<file path="config.mk">
export PLATFORM = ihp-sg13g2
export DESIGN_NAME = seq_div16
export DESIGN_NICKNAME = d
export VERILOG_FILES = /design/src/rtl/div_pkg.sv /design/src/rtl/div_step.sv /design/src/rtl/seq_div16.sv
export SDC_FILE = /design/constraint.sdc
export NUM_CORES = 1
export LEC_CHECK = 0
export BUFFER_PORTS_ARGS = -buffer_cell sg13g2_buf_2
export CORE_MARGIN = 17
export CORE_UTILIZATION = 50
export CTS_BUF_LIST = sg13g2_buf_4 sg13g2_buf_8
export DETAILED_ROUTE_END_ITERATION = 10
export PLACE_DENSITY = 0.81
export SLEW_MARGIN = 15
export SYNTH_ARGS = -nofsm -noshare
export SYNTH_HDL_FRONTEND = slang
export SYNTH_HIERARCHICAL = 1
export SYNTH_SLANG_ARGS = --single-unit
</file>
<file path="constraint.sdc">
create_clock -name clk -period 5.4 [get_ports clk]
set_clock_uncertainty 0.05 [all_clocks]
set_input_delay 0.54 -clock clk [delete_from_list [all_inputs] [get_ports clk]]
set_output_delay 0.54 -clock clk [all_outputs]
set_load 0.03 [all_outputs]
</file>
<file path="src/rtl/div_pkg.sv">
// div_pkg: shared width default, FSM state type and step-counter width for the sequential divider.
package div_pkg;
  localparam int DIV_W = 16;
  localparam int CNT_W = $clog2(DIV_W + 1);
  typedef enum logic [1:0] {IDLE, RUN, DONE} state_t;
endpackage

</file>
<file path="src/rtl/div_step.sv">
// div_step: one combinational restoring-division step (shift, trial subtract, restore or commit).
module div_step #(
  parameter int WIDTH = div_pkg::DIV_W
) (
  input  logic [WIDTH:0]   rem,
  input  logic [WIDTH-1:0] q,
  input  logic [WIDTH-1:0] divisor,
  output logic [WIDTH:0]   rem_next,
  output logic [WIDTH-1:0] q_next
);
  logic [WIDTH:0] sh;
  logic [WIDTH:0] trial;
  logic           ge;
  // rem[WIDTH] shifts out of the window; if set the shifted value already exceeds any divisor
  assign sh       = {rem[WIDTH-1:0], q[WIDTH-1]};
  assign trial    = sh - {1'b0, divisor};
  assign ge       = rem[WIDTH] | (sh >= {1'b0, divisor});
  assign rem_next = ge ? trial : sh;
  assign q_next   = {q[WIDTH-2:0], ge};
endmodule

</file>
<file path="src/rtl/seq_div16.sv">
// seq_div16: iterative unsigned restoring divider, one quotient bit per clock, start/done handshake.
module seq_div16
  import div_pkg::*;
#(
  parameter int WIDTH = DIV_W
) (
  input  logic             clk,
  input  logic             rst,
  input  logic             start,
  input  logic [WIDTH-1:0] dividend,
  input  logic [WIDTH-1:0] divisor,
  output logic             busy,
  output logic             done,
  output logic [WIDTH-1:0] quotient,
  output logic [WIDTH-1:0] remainder,
  output logic             div_by_zero
);
  localparam int CW = $clog2(WIDTH + 1);
  state_t           state, state_nx;
  logic [WIDTH:0]   rem_w, rem_nx;
  logic [WIDTH-1:0] q_w, q_nx, dvs;
  logic [CW-1:0]    cnt;
  logic             accept, zero, last;
  assign accept = start && state != RUN;
  assign zero   = divisor == '0;
  assign last   = cnt == CW'(1);
  assign busy   = state == RUN;
  assign done   = state == DONE;
  div_step #(.WIDTH(WIDTH)) u_step (
    .rem      (rem_w),
    .q        (q_w),
    .divisor  (dvs),
    .rem_next (rem_nx),
    .q_next   (q_nx)
  );
  always_ff @(posedge clk or posedge rst)
    if (rst) state <= IDLE;
    else     state <= state_nx;
  always_comb begin
    state_nx = accept ? (zero ? DONE : RUN) :
               state == RUN  ? (last ? DONE : RUN) :
               state == DONE ? IDLE : state;
  end
  always_ff @(posedge clk or posedge rst)
    if (rst) begin
      dvs         <= '0;
      q_w         <= '0;
      rem_w       <= '0;
      cnt         <= '0;
      quotient    <= '0;
      remainder   <= '0;
      div_by_zero <= 1'b0;
    end else if (accept) begin
      dvs         <= divisor;
      q_w         <= dividend;
      rem_w       <= '0;
      cnt         <= CW'(WIDTH);
      div_by_zero <= zero;
      if (zero) begin
        quotient  <= '1;
        remainder <= dividend;
      end
    end else if (state == RUN) begin
      rem_w <= rem_nx;
      q_w   <= q_nx;
      cnt   <= cnt - CW'(1);
      if (last) begin
        quotient  <= q_nx;
        remainder <= rem_nx[WIDTH-1:0];
      end
    end
endmodule

</file>
<file path="ihp-sg13g2_excerpts/config.mk">
# Some lines of ihp-sg13g2/config.mk
# A value set with ?= is a default, which the design's own settings replace.
export DONT_USE_CELLS += \
sg13g2_lgcp_1 \
sg13g2_sighold \
sg13g2_slgcp_1 \
sg13g2_dfrbp_2
export CORE_MARGIN ?= 17.5
export PLACE_DENSITY ?= 0.65
export MIN_ROUTING_LAYER    ?= Metal2
export MAX_ROUTING_LAYER    ?= Metal5
</file>
<file path="ihp-sg13g2_excerpts/tech.lef">
# Some lines of ihp-sg13g2/lef/sg13g2_tech.lef
LAYER Metal2
  TYPE ROUTING ;
  DIRECTION VERTICAL ;
  PITCH 0.48 ;
  WIDTH 0.20 ;
END Metal2
LAYER Metal3
  TYPE ROUTING ;
  DIRECTION HORIZONTAL ;
  PITCH 0.42 ;
  WIDTH 0.20 ;
END Metal3
LAYER Metal4
  TYPE ROUTING ;
  DIRECTION VERTICAL ;
  PITCH 0.48 ;
  WIDTH 0.20 ;
END Metal4
LAYER Metal5
  TYPE ROUTING ;
  DIRECTION HORIZONTAL ;
  PITCH 0.42 ;
  WIDTH 0.20 ;
END Metal5
# Some lines of ihp-sg13g2/lef/sg13g2_stdcell.lef
SITE CoreSite
  CLASS CORE ;
  SIZE 0.48 BY 3.78 ;
END CoreSite
</file>
<file path="ihp-sg13g2_excerpts/setRC.tcl">
# Some lines of ihp-sg13g2/setRC.tcl
# Resistance in kohm and capacitance in pF, per um of wire. Final timing uses extracted values instead.
set_layer_rc -layer Metal2 -resistance 2.53519E-03 -capacitance 1.69121E-04
set_layer_rc -layer Metal3 -resistance 1.54329E-03 -capacitance 1.82832E-04
set_layer_rc -layer Metal4 -resistance 6.31424E-04 -capacitance 1.66454E-04
set_layer_rc -layer Metal5 -resistance 6.84051E-04 -capacitance 8.57431E-05
set_wire_rc -signal -resistance 2.07259E-03 -capacitance 1.73072E-04
set_wire_rc -clock -resistance 2.48603E-03 -capacitance 1.44812E-04
</file>
<file path="ihp-sg13g2_excerpts/cells.lib">
/* An excerpt, not the whole library; the values are those that the flow read. It holds, for a
   selection of cell families, the type with the most total area after synthesis of the first run.
   Some cells of the worst setup path after synthesis of the first run are included. Some of that
   path's arcs have their delay table, in full. Other cells, attributes and tables are omitted. */
/* ihp-sg13g2/lib/sg13g2_stdcell_typ_1p20V_25C.lib */
library (sg13g2_stdcell_typ_1p20V_25C) {
  delay_model : table_lookup;
  capacitive_load_unit (1,pf);
  leakage_power_unit : "1pW";
  time_unit : "1ns";
  voltage_unit : "1V";
  nom_temperature : 25;
  nom_voltage : 1.2;
  operating_conditions (sg13g2_stdcell_typ_1p20V_25C) {
    process : 1;
    temperature : 25;
    voltage : 1.2;
  }
  lu_table_template (TIMING_DELAY_7x7ds1) {
    variable_1 : input_net_transition;
    variable_2 : total_output_net_capacitance;
  }
  cell (sg13g2_and2_1) {
    area : 9.072;
    pin (X) {
      direction : "output";
      function : "(A*B)";
      timing () {
        related_pin : "B";
        timing_sense : positive_unate;
        timing_type : combinational;
        cell_fall (TIMING_DELAY_7x7ds1) {
          index_1 ("0.0186, 0.0966, 0.174, 0.3294, 0.6408, 1.263, 2.5074");
          index_2 ("0.001, 0.0234, 0.039, 0.0648, 0.108, 0.18, 0.3");
          values ( \
            "0.0614448, 0.117965, 0.153018, 0.210706, 0.306659, 0.466508, 0.732921", \
            "0.0973659, 0.155017, 0.190214, 0.247848, 0.344, 0.503835, 0.770086", \
            "0.120862, 0.179861, 0.215178, 0.272913, 0.36892, 0.528953, 0.795142", \
            "0.154212, 0.216689, 0.252002, 0.309939, 0.406068, 0.566132, 0.832455", \
            "0.199945, 0.269128, 0.304506, 0.362277, 0.458214, 0.618285, 0.88465", \
            "0.256306, 0.336777, 0.373573, 0.431159, 0.526749, 0.68673, 0.952606", \
            "0.325908, 0.424188, 0.463893, 0.524454, 0.62005, 0.77953, 1.04597" \
          );
        }
      }
    }
    pin (A) {
      direction : "input";
      capacitance : 0.00254256;
      rise_capacitance : 0.00254437;
      fall_capacitance : 0.00254074;
    }
    pin (B) {
      direction : "input";
      capacitance : 0.00253612;
      rise_capacitance : 0.0025895;
      fall_capacitance : 0.00248274;
    }
  }
  cell (sg13g2_dfrbpq_1) {
    area : 48.9888;
    cell_leakage_power : 510.516;
    pin (Q) {
      direction : "output";
      function : "IQ";
    }
    pin (CLK) {
      direction : "input";
      capacitance : 0.00276968;
      rise_capacitance : 0.00296935;
      fall_capacitance : 0.00253673;
    }
    pin (D) {
      direction : "input";
      capacitance : 0.00141962;
      rise_capacitance : 0.00140953;
      fall_capacitance : 0.00142972;
    }
    pin (RESET_B) {
      direction : "input";
      capacitance : 0.00508666;
      rise_capacitance : 0.00509659;
      fall_capacitance : 0.00507838;
    }
    ff (IQ,IQN) {
      clear : "RESET_B'";
      clocked_on : "CLK";
      next_state : "D";
    }
  }
  cell (sg13g2_mux2_1) {
    area : 18.144;
    cell_leakage_power : 246.339;
    pin (X) {
      direction : "output";
      function : "(!S*A0)+(S*A1)";
    }
    pin (A0) {
      direction : "input";
      capacitance : 0.00278055;
      rise_capacitance : 0.00282301;
      fall_capacitance : 0.00273808;
    }
    pin (A1) {
      direction : "input";
      capacitance : 0.00288461;
      rise_capacitance : 0.0029269;
      fall_capacitance : 0.00284232;
    }
    pin (S) {
      direction : "input";
      capacitance : 0.00505031;
      rise_capacitance : 0.00509659;
      fall_capacitance : 0.00500403;
    }
  }
  cell (sg13g2_nor2_1) {
    area : 7.2576;
    pin (Y) {
      direction : "output";
      function : "!(A+B)";
      timing () {
        related_pin : "A";
        timing_sense : negative_unate;
        timing_type : combinational;
        cell_fall (TIMING_DELAY_7x7ds1) {
          index_1 ("0.0186, 0.0966, 0.174, 0.3294, 0.6408, 1.263, 2.5074");
          index_2 ("0.001, 0.0234, 0.039, 0.0648, 0.108, 0.18, 0.3");
          values ( \
            "0.025147, 0.0766595, 0.111257, 0.168277, 0.263659, 0.422567, 0.687349", \
            "0.0514367, 0.123247, 0.160424, 0.218452, 0.313842, 0.472716, 0.7375", \
            "0.0665129, 0.158645, 0.202051, 0.265063, 0.362905, 0.521918, 0.786488", \
            "0.0866908, 0.21205, 0.267323, 0.343777, 0.45335, 0.618683, 0.883989", \
            "0.113926, 0.290583, 0.365769, 0.466, 0.602317, 0.793894, 1.07699", \
            "0.148626, 0.400171, 0.507214, 0.64446, 0.829718, 1.07396, 1.41199", \
            "0.191444, 0.541828, 0.697173, 0.897456, 1.15292, 1.49153, 1.93182" \
          );
        }
      }
    }
    pin (A) {
      direction : "input";
      capacitance : 0.00304068;
      rise_capacitance : 0.00301218;
      fall_capacitance : 0.00306918;
    }
    pin (B) {
      direction : "input";
      capacitance : 0.00291906;
      rise_capacitance : 0.00299277;
      fall_capacitance : 0.00284534;
    }
  }
  cell (sg13g2_o21ai_1) {
    area : 9.072;
    cell_leakage_power : 126.64;
    pin (Y) {
      direction : "output";
      function : "!((A1+A2)*B1)";
    }
    pin (A1) {
      direction : "input";
      capacitance : 0.00337155;
      rise_capacitance : 0.00346418;
      fall_capacitance : 0.00327892;
    }
    pin (A2) {
      direction : "input";
      capacitance : 0.0033406;
      rise_capacitance : 0.00352754;
      fall_capacitance : 0.00315366;
    }
    pin (B1) {
      direction : "input";
      capacitance : 0.00320963;
      rise_capacitance : 0.00329962;
      fall_capacitance : 0.00311964;
    }
  }
}
</file>
; ---- Word level (Yosys, flattened, before mapping)
; Index checks and enable logic that the tools add are counted.
[word_totals]
inputBits = 35
word_cells = 43
reg_bits = 89
[classes]
n_reduce_logical = 6
add_sub_neg = 2
order_cmp = 1
bitwise_logic = 1
eq_ne = 5
n_mux = 20
[ops]
columns = cell, n
row1 = two-way mux 16 bit, 10
row2 = two-way mux 17 bit, 3
row3 = greater-or-equal comparator 17 x 16 -> 1 bit, 1
row4 = subtractor 17 x 16 -> 17 bit, 1
row5 = logical NOT 16 bit, 1
row6 = two-way mux 2 bit, 5
row7 = two-way mux 5 bit, 2
row8 = == test 5 x 1 -> 1 bit (second input constant), 1
row9 = subtractor 5 x 1 -> 5 bit (second input constant), 1
row10 = != test 2 x 1 -> 1 bit (second input constant), 2
row11 = nonzero test 2 bit, 2
row12 = AND reduction 3 bit, 1
row13 = nonzero test 3 bit, 1
row14 = == test 2 x 1 -> 1 bit (second input constant), 1
row15 = == test 2 bit (second input constant), 1
row16 = logical AND 1 bit, 1
row17 = OR 1 bit, 1

; ---- Depth between registers and ports, before layout
; Gate-level depths: netlist of the first run.
[depth]
depth_word = 6
ltp_mapped = 14
depth_no_buf = 13

; ---- Modules after synthesis
; Netlist of the first run, hierarchy kept.
[modules_own_cells]
columns = mod, area_per_inst_um2, n_inst, seq_area_each_um2, cells_per_inst
row1 = seq_div16, 7238.8, 1, 4360.0, 383
row2 = div_step, 1750.7, 1, 0.0, 181

; ---- Worst setup path before layout of the first run
; Ideal clock, no wire load.
[synth_path]
kind = flip-flop to flip-flop
start = reg dvs[0]
end = reg remainder[14]
setup_slack_ns = 3.440
period_less_slack_ns = 1.960
t_arrival_ns = 1.772
path_stages_with_launch = 15
setup_time_ns = 0.138
cell_sequence = dfrbpq_1 > nor2b_2 > o21ai_1 > a221oi_1 > nand3_1 > a21o_1 > and2_1 > o21ai_1 > and3_1 > buf_8 > nor2_2 > mux2_1 > xor2_1 > nor2_1 > a221oi_1
[synth_via]
elab_chain_cells = 6
[synth_lines]
columns = item, line_no
row1 = "start, declared", seq_div16.sv:21  ; logic [WIDTH-1:0] q_w, q_nx, dvs;
row2 = "start signal, assigned", seq_div16.sv:54  ; dvs <= divisor;
row3 = greater-or-equal comparator 17 x 16 -> 1 bit, div_step.sv:17  ; assign ge = rem[WIDTH] | (sh >= {1'b0, divisor});
row4 = OR 1 bit, div_step.sv:17
row5 = two-way mux 17 bit *, div_step.sv:18  ; assign rem_next = ge ? trial : sh;
row6 = via rem_nx[14], seq_div16.sv:20  ; logic [WIDTH:0] rem_w, rem_nx;
row7 = two-way mux 16 bit *, seq_div16.sv:67  ; if (last) begin
row8 = two-way mux 16 bit *, seq_div16.sv:63  ; end else if (state == RUN) begin
row9 = two-way mux 16 bit *, seq_div16.sv:53  ; end else if (accept) begin
row10 = "end signal, assigned", seq_div16.sv:61  ; remainder <= dividend;
row11 = "end signal, assigned", seq_div16.sv:69  ; remainder <= rem_nx[WIDTH-1:0];
row12 = "end, declared", seq_div16.sv:15  ; output logic [WIDTH-1:0] remainder,
; Mark *: on every way through the listed nets, which the timed path passes. The rest lies on a longest branch. The select of a mux whose other input is x is not followed.
; A chain may end at the register's enable or synchronous reset.

; ---- Final worst setup path of the first run
[layout_path]
start = reg rem_w[6]
end = reg remainder[10]
[layout_via]
elab_chain_cells = 6
[layout_lines]
columns = item, line_no
row1 = "start, declared", seq_div16.sv:20
row2 = "start signal, assigned", seq_div16.sv:64  ; rem_w <= rem_nx;
row3 = greater-or-equal comparator 17 x 16 -> 1 bit, div_step.sv:17
row4 = OR 1 bit, div_step.sv:17
row5 = via q_nx[0], seq_div16.sv:21
row6 = two-way mux 17 bit, div_step.sv:18
row7 = via rem_nx[10], seq_div16.sv:20
row8 = two-way mux 16 bit, seq_div16.sv:67
row9 = two-way mux 16 bit, seq_div16.sv:63
row10 = two-way mux 16 bit, seq_div16.sv:53
; The timed path passes the listed nets, and every way through them passes these cells. The select of a mux whose other input is x is not followed.

; ---- Use of the excerpt's cells after synthesis of the first run
[synth_cell_usage]
columns = cell, n, total_area_um2
row1 = dfrbpq_1, 89, 4360.0
row2 = mux2_1, 33, 598.8
row3 = o21ai_1, 52, 471.7
row4 = nor2_1, 52, 377.4
row5 = and2_1, 5, 45.4
row6 = other types (31), 333, 3136.3
row7 = total, 564, 8989.6

; ---- Worst setup path after synthesis of the first run, arc by arc
; Ideal clock, no wire load.
[synth_path_start]
kind = flip-flop to flip-flop
launch_clock_arrival_ns = 0.0000
[synth_path_arcs]
columns = cell, arc, edge_in_out, in_slew_ns, fanout, output_load_pF, cell_delay_ns, out_arrival_ns
row1 = dfrbpq_1, CLK -> Q, rise -> rise, 0.0000, 3, 0.0086, 0.1694, 0.1694
row2 = nor2b_2, B_N -> Y, rise -> rise, 0.0462, 5, 0.0179, 0.1420, 0.3114
row3 = o21ai_1, A2 -> Y, rise -> fall, 0.0950, 3, 0.0083, 0.0968, 0.4082
row4 = a221oi_1, B2 -> Y, fall -> rise, 0.0701, 4, 0.0111, 0.2171, 0.6253
row5 = nand3_1, A -> Y, rise -> fall, 0.2075, 4, 0.0110, 0.1680, 0.7933
row6 = a21o_1, A1 -> X, fall -> fall, 0.1402, 3, 0.0081, 0.1539, 0.9472
row7 = and2_1, B -> X, fall -> fall, 0.0430, 3, 0.0094, 0.0940, 1.0412
row8 = o21ai_1, A1 -> Y, fall -> rise, 0.0404, 3, 0.0088, 0.1294, 1.1707
row9 = and3_1, B -> X, rise -> rise, 0.1255, 1, 0.0087, 0.1647, 1.3354
row10 = buf_8, A -> X, rise -> rise, 0.0558, 9, 0.0410, 0.0896, 1.4251
row11 = nor2_2, B -> Y, rise -> fall, 0.0352, 1, 0.0028, 0.0264, 1.4515
row12 = mux2_1, A1 -> X, fall -> fall, 0.0256, 1, 0.0050, 0.1134, 1.5649
row13 = xor2_1, B -> X, fall -> rise, 0.0411, 2, 0.0059, 0.0876, 1.6525
row14 = nor2_1, A -> Y, rise -> fall, 0.0799, 1, 0.0028, 0.0512, 1.7036
row15 = a221oi_1, C1 -> Y, fall -> rise, 0.0318, 1, 0.0014, 0.0687, 1.7723
[synth_capture]
t_arrival_ns = 1.7723
required_ns = 5.2120
setup_slack_ns = 3.4396

==> results of run 1 <==
[worst paths after layout]
check	from	to
max in group asynchronous	rst	cnt[1]
worst min register to register	remainder[4]	remainder[4]
worst max register to register	rem_w[6]	remainder[10]
min in group asynchronous	rst	q_w[3]
worst min-delay path	remainder[4]	remainder[4]
worst max-delay path	rem_w[6]	remainder[10]
[cells by family after synthesis]
family / after synthesis / share of synthesized area, %
DFF: 89 / 48.50
buffers and inverters: 107 / 8.215
xor gates and xnor gates: 28 / 4.521
and+or+nand+nor: 190 / 18.19
AOI/OAI and AO/OA: 116 / 13.70
muxes: 34 / 6.883
[cells in the final DEF (no fill, tap or decap), drive strengths merged]
master  instances
mux2           34
and2            5
dfrbpq         89
nand2          59
or2             1
inv            74
nor2b           7
buf           133
o21ai          52
a21oi          16
xor2            5
a21o            6
nand4           3
nand3          10
or3             1
nor3            9
xnor2          23
nand2b         29
a22oi          21
and3            4
a221oi         21
and4            2
nor2           55
nor4            5
[per-stage QoR]
step,hold slack [ns],area (sq um),std cells,power (uW)
finish,0.2507,10020,664,2938
global route,0.2764,10020,664,3107
CTS,0.2519,10020,664,2939
detailed placement,0.2402,9591,640,2529
global placement,0.2395,9591,640,2478
floorplan,0.2277,8990,564,2247
[flip-flops by register name, summed over array words and instances, names as in the netlist]
name and count:
rem_w 17, dvs 16, remainder 16, quotient 16
state 2, q_w 16, cnt 5, div_by_zero 1
[routing by layer]
metal	up-vias	part of all wire [%]	global-route usage [%]
Metal1	2139	-	-
Metal2	1965	56	22.87
Metal3	163	40	11.94
Metal4	2	4.8	0.1289
Metal5	-	0.081	0
[power by group through the flow]
stage	logic, uW	registers, uW	clock network (uW)
6_report	1100	1440	399
5_1_grt	1210	1470	431
4_1_cts	1090	1440	405
3_5_place_dp	1080	1450	0
3_3_place_gp	1040	1440	0
2_1_floorplan	745	1500	0
[layout make-up]
type	count	area share [%]
multi-input cells	368	38.84
clock buffers	17	3.911
inverters	67	3.712
clock inverters	7	0.3802
flip-flops and latches	89	43.51
repair buffers	116	9.651
[critical path: stages, from the launching register on]
cell	delay [ns]
dfrbpq_1	0.23
nand2b_1	0.17
a221oi_1	0.23
nor3_1	0.10
a221oi_1	0.28
a21o_1	0.21
and2_1	0.13
o21ai_1	0.12
and3_1	0.16
buf_1	0.16
inv_4	0.06
buf_1	0.13
nand3_1	0.11
xnor2_1	0.14
nor2_1	0.07
a221oi_1	0.08
[cells in the mapped netlist, types with 3 or more instances]
cell       n  share of area (%)
nor2_2     3               0.36
nand4_1    3               0.36
a22oi_1   21                2.5
nand2b_1  29                2.9
and2_1     5               0.50
dfrbpq_1  89                 49
a21o_1     6               0.85
nor2b_1    6               0.61
a221oi_1  21                3.4
nor4_2     4               0.97
buf_8      4                1.0
buf_1     30                2.4
xnor2_1   23                3.7
xor2_1     5               0.81
nor3_1     8               0.81
mux2_1    33                6.7
nand3_1   10                1.0
a21oi_1   15                1.5
nor2_1    52                4.2
and3_1     4               0.57
o21ai_1   52                5.2
nand2_1   57                4.6
buf_2      6               0.61
inv_1     65                3.9
==> run_results.csv, run 1 <==
group,metric,value,unit
sta,drv_fanout,1,
critical_path,reg2reg_depth,15,
cts,clk_pin_slew,0.03,ns
floorplanning,dieArea,0.02825,sq mm
cts,htreeDepth,4,
sta,rsz0062_at_grt,"no",
sta,drv_slew,0,
cells_and_area,final_util,58.43,%
outcome,status,"finished, violations left",
critical_path,start_kind,"flip-flop",
drt,drc,0,
sta,worstMarginPinSlew,0.2865,ns
pwr,p_per_area,293.2,mW/mm^2
critical_path,cp_max_fo,6,
yosys,synth_area,0.008990,sq mm
yosys,ys_warn_count,4,
pwr,power_frac_seq,49.0,%
yosys,syn_inst,564,
cells_and_area,finalNetCount,694,
sta,fin_setup_tns,0,ns
yosys,syn_area_per_cell,15.94,sq um
critical_path,crit_required,5.55,ns
grt,track_usage,8.401,%
yosys,synth.distinct_cells,36,
sta,final.period_utilization,47.12,%
floorplanning,core.rowCount,34,
sta,finalHoldViolCount,0,
cts,cts_tree,"done",
pwr,power.share.clock,13.6,%
critical_path,r2r_slack,2.86,ns
critical_path,arrival,2.69,ns
drt,firstDrtPassIters,5,
cts,clockBufferDepth,2,
drt,drt_iter0_drc,288,
placement,place_ws,2.925,ns
cells_and_area,areaGrowthSynthToFinish,11.46,%
pwr,ir_worst_vdd,3189,uV
hold_path,whs_path_depth,2,
sta,finalSetupViolations,0,
floorplanning,die_w,168.1,um
yosys,ys_seq_elements,89,
pwr,power.leakage,0.4980,uW
cts,clk_latency,0.34,ns
drt,ant_nets,0,
cts,post-cts-setup-buffers,0,
drt,wl_metal3,6853,um
floorplanning,start_util,52.42,%
placement,io_buffers,69,
cts,clockRootBuffer,"buf_4",
drt,metal2Wirelength,9619,um
hold_path,hp-class,"flip-flop to flip-flop",
drt,route.metal4.wl,837,um
yosys,ys_seq_area_share,48.50,%
cts,cts_buffers,17,
cells_and_area,seq_area,0.004360,sq mm
grt,grt_max_degree,17,
outcome,violations,"fanout limit",
drt,wl_per_cell,26.09,um
sta,fin_ws,2.856,ns
grt,grt_pass1_vias,4255,
grt,antenna_found_initial,0,
floorplanning,io_pins,70,
sta,fmax,0.3930,GHz
critical_path,cp-end-kind,"flip-flop",
drt,vias,4269,
cells_and_area,drive_above_1_share,15.36,%
cells_and_area,diodes,0,
cts,cts_hold_buf,0,
drt,avgViaCountPerCell,6.429,
pwr,combPwrFrac,37.4,%
floorplanning,tap_cells,0,
grt,gr-total-overflow,0,
yosys,syn-num-nets,599,
placement,globalplace.congestion,0.4937,
pwr,p_int,1958,uW
cells_and_area,multi_input_area,0.003892,sq mm
cts,post_cts_resized,0,
cts,numClockSinks,89,
job,cap_viol_max_count,0,
sta,slew_headroom,88.57,%
drt,drt_wl_total,17330,um
cells_and_area,fillers,928,
placement,hpwl,13570,um
grt,grt_pass1_wl,27410,um
sta,fin_crit,2.544,ns
pwr,switchingPower,979.4,uW
critical_path,criticalPathCategory,"flip-flop to flip-flop",
floorplanning,die_h,168.1,um
yosys,synthFlopType,"dfrbpq_1",
floorplanning,core,0.01715,sq mm
pwr,swShare,33.33,%
Note: power is estimated with default switching activity, not from simulation.
==> run 2, diff against run 1 <==
==> constraint.sdc (replaced) <==
create_clock -name clk -period 2.5 [get_ports clk]
set_clock_uncertainty 0.05 [all_clocks]
set_input_delay 0.25 -clock clk [delete_from_list [all_inputs] [get_ports clk]]
set_output_delay 0.25 -clock clk [all_outputs]
set_load 0.03 [all_outputs]
==> run 2 against run 1 <==
Net effect: register-to-register slack worse by 2.7 ns; the flow still finishes with violations (fanout limit); largest cell class unchanged; non-clock buffer count is 4 higher; clock-buffer cell count stayed put.
==> run_results.csv, run 2 (synthesis gave the netlist of run 1 again) <==
group,metric,value,unit
outcome,status,"finished, violations left",
outcome,violations,"fanout limit",
sta,final.period_utilization,94.25,%
cells_and_area,final_common_cell,"dfrbpq_1",
floorplanning,dieArea,0.02825,sq mm
sta,fin_ws,0.1437,ns
floorplanning,start_util,52.42,%
drt,drt_wl_total,17180,um
drt,drt_iter0_drc,232,
critical_path,criticalPathCategory,"flip-flop to flip-flop",
cells_and_area,drive_above_1_share,16.17,%
cts,clockRootBuffer,"buf_4",
cts,clk_latency,0.34,ns
sta,drv_fanout,1,
cells_and_area,diodes,0,
drt,firstDrtPassIters,4,
pwr,p_total,6366,uW
critical_path,cp_max_fo,5,
sta,fin_crit,2.356,ns
floorplanning,tap_cells,0,
placement,io_buffers,69,
placement,dpl.cell_count,639,
drt,vias,4331,
cts,htreeDepth,4,
grt,grt_pass1_wl,27040,um
sta,finalHoldViolCount,0,
placement,placed_area,0.009587,sq mm
grt,antenna_found_initial,0,
hold_path,hp-class,"primary input to flip-flop",
floorplanning,die_w,168.1,um
drt,drc,0,
critical_path,crit_required,2.64,ns
floorplanning,io_pins,70,
cts,numClockSinks,89,
grt,grt_pass1_vias,4150,
grt,grt_max_degree,17,
critical_path,start_kind,"flip-flop",
drt,wl_per_cell,25.71,um
cells_and_area,stdcell_count,668,
placement,hpwl,13570,um
floorplanning,core.rowCount,34,
grt,track_usage,8.286,%
placement,place_ws,0.1231,ns
placement,globalplace.congestion,0.4835,
cells_and_area,largest_register,"rem_w",
pwr,ir_worst_vdd,13940,uV
critical_path,cp-end-kind,"flip-flop",
cts,cts_tree,"done",
cells_and_area,final_util,58.68,%
sta,worstMarginPinSlew,0.2734,ns
job,cap_viol_max_count,0,
cells_and_area,final_cell_area,0.01006,sq mm
cells_and_area,largest_reg_flops,17,
floorplanning,core,0.01715,sq mm
cells_and_area,layout_common_cells,"89 x dfrbpq_1, 73 x buf_2, 72 x inv_1, 57 x nand2_1",
floorplanning,die_h,168.1,um
cells_and_area,areaGrowthSynthToFinish,11.93,%
pwr,power.leakage,0.5072,uW
pwr,p_per_area,632.6,mW/mm^2
grt,gr-total-overflow,0,
cts,clk_pin_slew,0.04,ns
sta,slew_headroom,89.09,%
cts,clockBufferDepth,2,
sta,fmax,0.4244,GHz
sta,finalSetupViolations,0,
drt,ant_nets,0,
critical_path,arrival,2.50,ns
cts,cts_buffers,17,
sta,drv_slew,0,
drt,avgViaCountPerCell,6.484,
cells_and_area,finalNetCount,698,
## run 2: final timing paths
check | start | endpoint | slack [ns] | cells past startpoint
setup / recovery | dvs[0] | remainder[13] | 0.14 | 15
hold / removal | dividend[2] | remainder[2] | 0.05 | 3
hold reg to reg | remainder[9] | remainder[9] | 0.25 | 2
max in group asynchronous | rst | rem_w[14] | 1.47 | 5
setup reg to reg | dvs[0] | remainder[13] | 0.14 | 15
min in group asynchronous | rst | q_w[7] | 0.24 | 2
## run 2: where the power goes
part	internal, uW	switching, uW
clock	491	370
sequential	2780	327
combinational	984	1410
## run 2: routing by layer
metal   routed length (um)  share of wire (%)  global-route usage (%)
Metal2                9770                 57                   22.84
Metal3                6767                 39                   11.63
Metal4                 626                3.6                 0.03222
Metal5                  11              0.064                       0
## run 2: worst max-delay path, cell delays in order, from the launching register on
cell      delay, ns
dfrbpq_1       0.20
nor2b_2        0.17
o21ai_1        0.12
a221oi_1       0.14
buf_2          0.12
nand3_1        0.15
a21o_1         0.17
and2_1         0.12
o21ai_1        0.18
and3_2         0.25
inv_4          0.05
buf_1          0.11
nand2_1        0.07
xnor2_1        0.13
nor2_1         0.07
a221oi_1       0.10
## run 2: layout make-up
type                            instances  area, sq um
Timing Repair Buffer                  120         1003
Clock inverter                          7        38.10
Sequential cell                        89         4360
Inverter                               67        372.0
Multi-Input combinational cell        368         3897
Clock buffer                           17        391.9
Fill cell                             884         7087
## run 2: stage by stage
stage                     setup TNS [ns]  hold slack, ns
after floorplan                        0          0.2277
after global placement                 0          0.2396
after detailed placement               0          0.2413
after CTS                              0         0.03381
after global routing            -0.02972         0.02507
final                                  0         0.04676
## run 2: what timing repair did
| action | 4_1_cts | 5_1_grt |
|---|---|---|
| hold buffers | 0 | 0 |
| setup endpoints to repair | 0 | 22 |
| setup buffers | 0 | 5 |
| resized for setup | 0 | 2 |
==> run 3, diff against run 2 <==
--- a/config.mk
+++ b/config.mk
@@ -7,10 +7,10 @@
 export LEC_CHECK = 0
 export BUFFER_PORTS_ARGS = -buffer_cell sg13g2_buf_2
 export CORE_MARGIN = 17
-export CORE_UTILIZATION = 50
+export CORE_UTILIZATION = 39
 export CTS_BUF_LIST = sg13g2_buf_4 sg13g2_buf_8
 export DETAILED_ROUTE_END_ITERATION = 10
-export PLACE_DENSITY = 0.81
+export PLACE_DENSITY = 0.67
 export SLEW_MARGIN = 15
 export SYNTH_ARGS = -nofsm -noshare
 export SYNTH_HDL_FRONTEND = slang
==> run 3 against run 2 <==
Net effect: the run still ends with fanout limit unresolved; utilization decreased by 14 points; global-route usage decreased by 1.5 points; clock-buffer cell count unchanged; sequential share of layout area about the same; combinational power decreased by 2%; total power decreased by 0.66%; routed wire length increased by 0.22%; fmax increased by 4.5%; design area about the same; register-to-register slack improved by 0.10 ns; critical path type unchanged; critical endpoint is now remainder[12]; highest routed layer unchanged.
==> run_results.csv, run 3 (synthesis gave the netlist of run 1 again) <==
group,metric,value,unit
critical_path,criticalPathCategory,"flip-flop to flip-flop",
drt,route.metal4.wl,569,um
cells_and_area,layout_common_cells,"89 x dfrbpq_1, 72 x inv_1, 69 x buf_2, 57 x nand2_1",
pwr,power_frac_seq,49.1,%
pwr,ir_worst_vdd,5276,uV
critical_path,arrival,2.29,ns
cts,cts_tree,"done",
critical_path,worstReg2RegStart,"dvs[0]",
job,cap_viol_max_count,0,
placement,dpl.cell_count,641,
pwr,power.leakage,0.8126,uW
sta,fin_setup_tns,0,ns
sta,fmax,0.4433,GHz
critical_path,critPathCapture,"remainder[12]",
cells_and_area,drive_above_1_share,15.57,%
pwr,switchingPower,2063,uW
floorplanning,die_w,185.8,um
cells_and_area,stdcell_count,668,
outcome,status,"finished, violations left",
floorplanning,core,0.02229,sq mm
cells_and_area,largest_register,"rem_w",
sta,timing.hold.ws,0.1610,ns
drt,metal2Wirelength,9822,um
sta,fin_ws,0.2442,ns
floorplanning,io_pins,70,
sta,rsz0062_at_grt,"no",
critical_path,crit_required,2.53,ns
drt,vias,4173,
floorplanning,core.rowCount,39,
drt,highest_layer,"Metal5",
drt,avgViaCountPerCell,6.247,
sta,finalSetupViolations,0,
cts,numClockSinks,89,
floorplanning,tap_cells,0,
pwr,p_int,4260,uW
grt,antenna_found_initial,0,
cts,cts_buffers,17,
floorplanning,start_util,40.33,%
sta,fin_crit,2.256,ns
sta,worstMarginPinSlew,0.2436,ns
pwr,swShare,32.63,%
sta,finalHoldViolCount,0,
cts,clockRootBuffer,"buf_8",
critical_path,cp_max_fo,5,
cts,clk_latency,0.22,ns
cells_and_area,diodes,0,
grt,grt_pass1_wl,27040,um
cells_and_area,final_common_cell,"dfrbpq_1",
cts,clk_pin_slew,0.03,ns
critical_path,cp-end-kind,"flip-flop",
cells_and_area,finalNetCount,698,
drt,ant_nets,0,
grt,grt_pass1_vias,4306,
pwr,p_per_area,628.3,mW/mm^2
critical_path,r2r_slack,0.24,ns
cells_and_area,fillers,1357,
critical_path,startpoint,"dvs[0]",
drt,drt_iter0_drc,198,
pwr,power.share.clock,13.8,%
sta,drv_fanout,1,
placement,globalplace.congestion,0.4678,
grt,gr-total-overflow,0,
cells_and_area,largest_reg_flops,17,
sta,drv_slew,0,
pwr,combPwrFrac,37.0,%
drt,drt_wl_total,17210,um
sta,final.period_utilization,90.23,%
drt,drc,0,
placement,place_ws,0.1629,ns
cells_and_area,areaGrowthSynthToFinish,11.95,%
cts,htreeDepth,4,
critical_path,reg2reg_depth,14,
grt,grt_max_degree,17,
critical_path,r2r_end,"remainder[12]",
placement,io_buffers,69,
floorplanning,dieArea,0.03453,sq mm
grt,track_usage,6.740,%
drt,wl_metal3,6797,um
floorplanning,die_h,185.8,um
outcome,violations,"fanout limit",
cts,cts_hold_buf,0,
cts,clockBufferDepth,2,
drt,firstDrtPassIters,4,
placement,hpwl,13740,um
critical_path,start_kind,"flip-flop",
hold_path,hp-class,"primary input to flip-flop",
sta,slew_headroom,90.28,%
drt,wl_per_cell,25.77,um
[run 3: cell count changes in the layout (fill, tap and decap cells not counted)]
| cell | change |
|---|---|
| buf_1 | +4 |
| buf_2 | -4 |
| buf_4 | -1 |
| buf_8 | +1 |
[run 3: final cells by class]
type / instances / area (sq um) / area share (%)
inverter: 67 / 372.0 / 3.696
clock inverter: 7 / 38.10 / 0.3786
timing repair buffer: 120 / 996.1 / 9.897
multi-input combinational: 368 / 3897 / 38.72
clock buffer: 17 / 401.0 / 3.984
sequential: 89 / 4360 / 43.32
[run 3: how the worst min path moves through the flow]
stage | cells after the start | end | slack [ns] | startpoint
final | 3 | remainder[5] | 0.16 | dividend[5]
after global routing | 3 | remainder[7] | 0.14 | dividend[7]
after CTS | 3 | remainder[5] | 0.14 | dividend[5]
after detailed placement | 2 | remainder[13] | 0.24 | remainder[13]
after global placement | 2 | remainder[4] | 0.24 | remainder[4]
after floorplan | 2 | rem_w[1] | 0.23 | rem_w[1]
[run 3: worst max-delay path, stage by stage (launching register included)]
cell	delay, ns
dfrbpq_1	0.20
nor2b_2	0.16
o21ai_1	0.12
a22oi_1	0.19
nand3_1	0.19
a21o_1	0.18
and2_1	0.11
o21ai_1	0.17
and3_2	0.24
inv_4	0.05
buf_1	0.11
nand2_1	0.06
xnor2_1	0.12
nor2_1	0.07
a221oi_1	0.10
[run 3: per-stage QoR]
step | instance area, sq um | util [%] | total power, uW
6_report | 10060 | 45.15 | 6323
2_1_floorplan | 8990 | - | 4854
3_3_place_gp | 9598 | 43.06 | 5372
4_1_cts | 10040 | 45.03 | 6332
5_1_grt | 10060 | 45.15 | 6704
3_5_place_dp | 9598 | 43.06 | 5432
[run 3: power groups by stage]
stage               Combinational, uW  Clock [uW]  Sequential (uW)
floorplan                        1610           0             3250
global placement                 2260           0             3110
detailed placement               2300           0             3130
CTS                              2320         895             3110
global route                     2590         944             3170
finish                           2340         874             3110
[run 3: repair_timing]
item                       CTS  global route
gates resized for setup      0             2
setup buffers                0             3
setup endpoints to repair    0            21
[run 3: per-layer routing]
layer / vias to the layer above / track usage, %
Metal4: 2 / 0.1295
Metal1: 2149 / -
Metal2: 1925 / 17.93
Metal3: 97 / 9.816
Metal5: - / 0
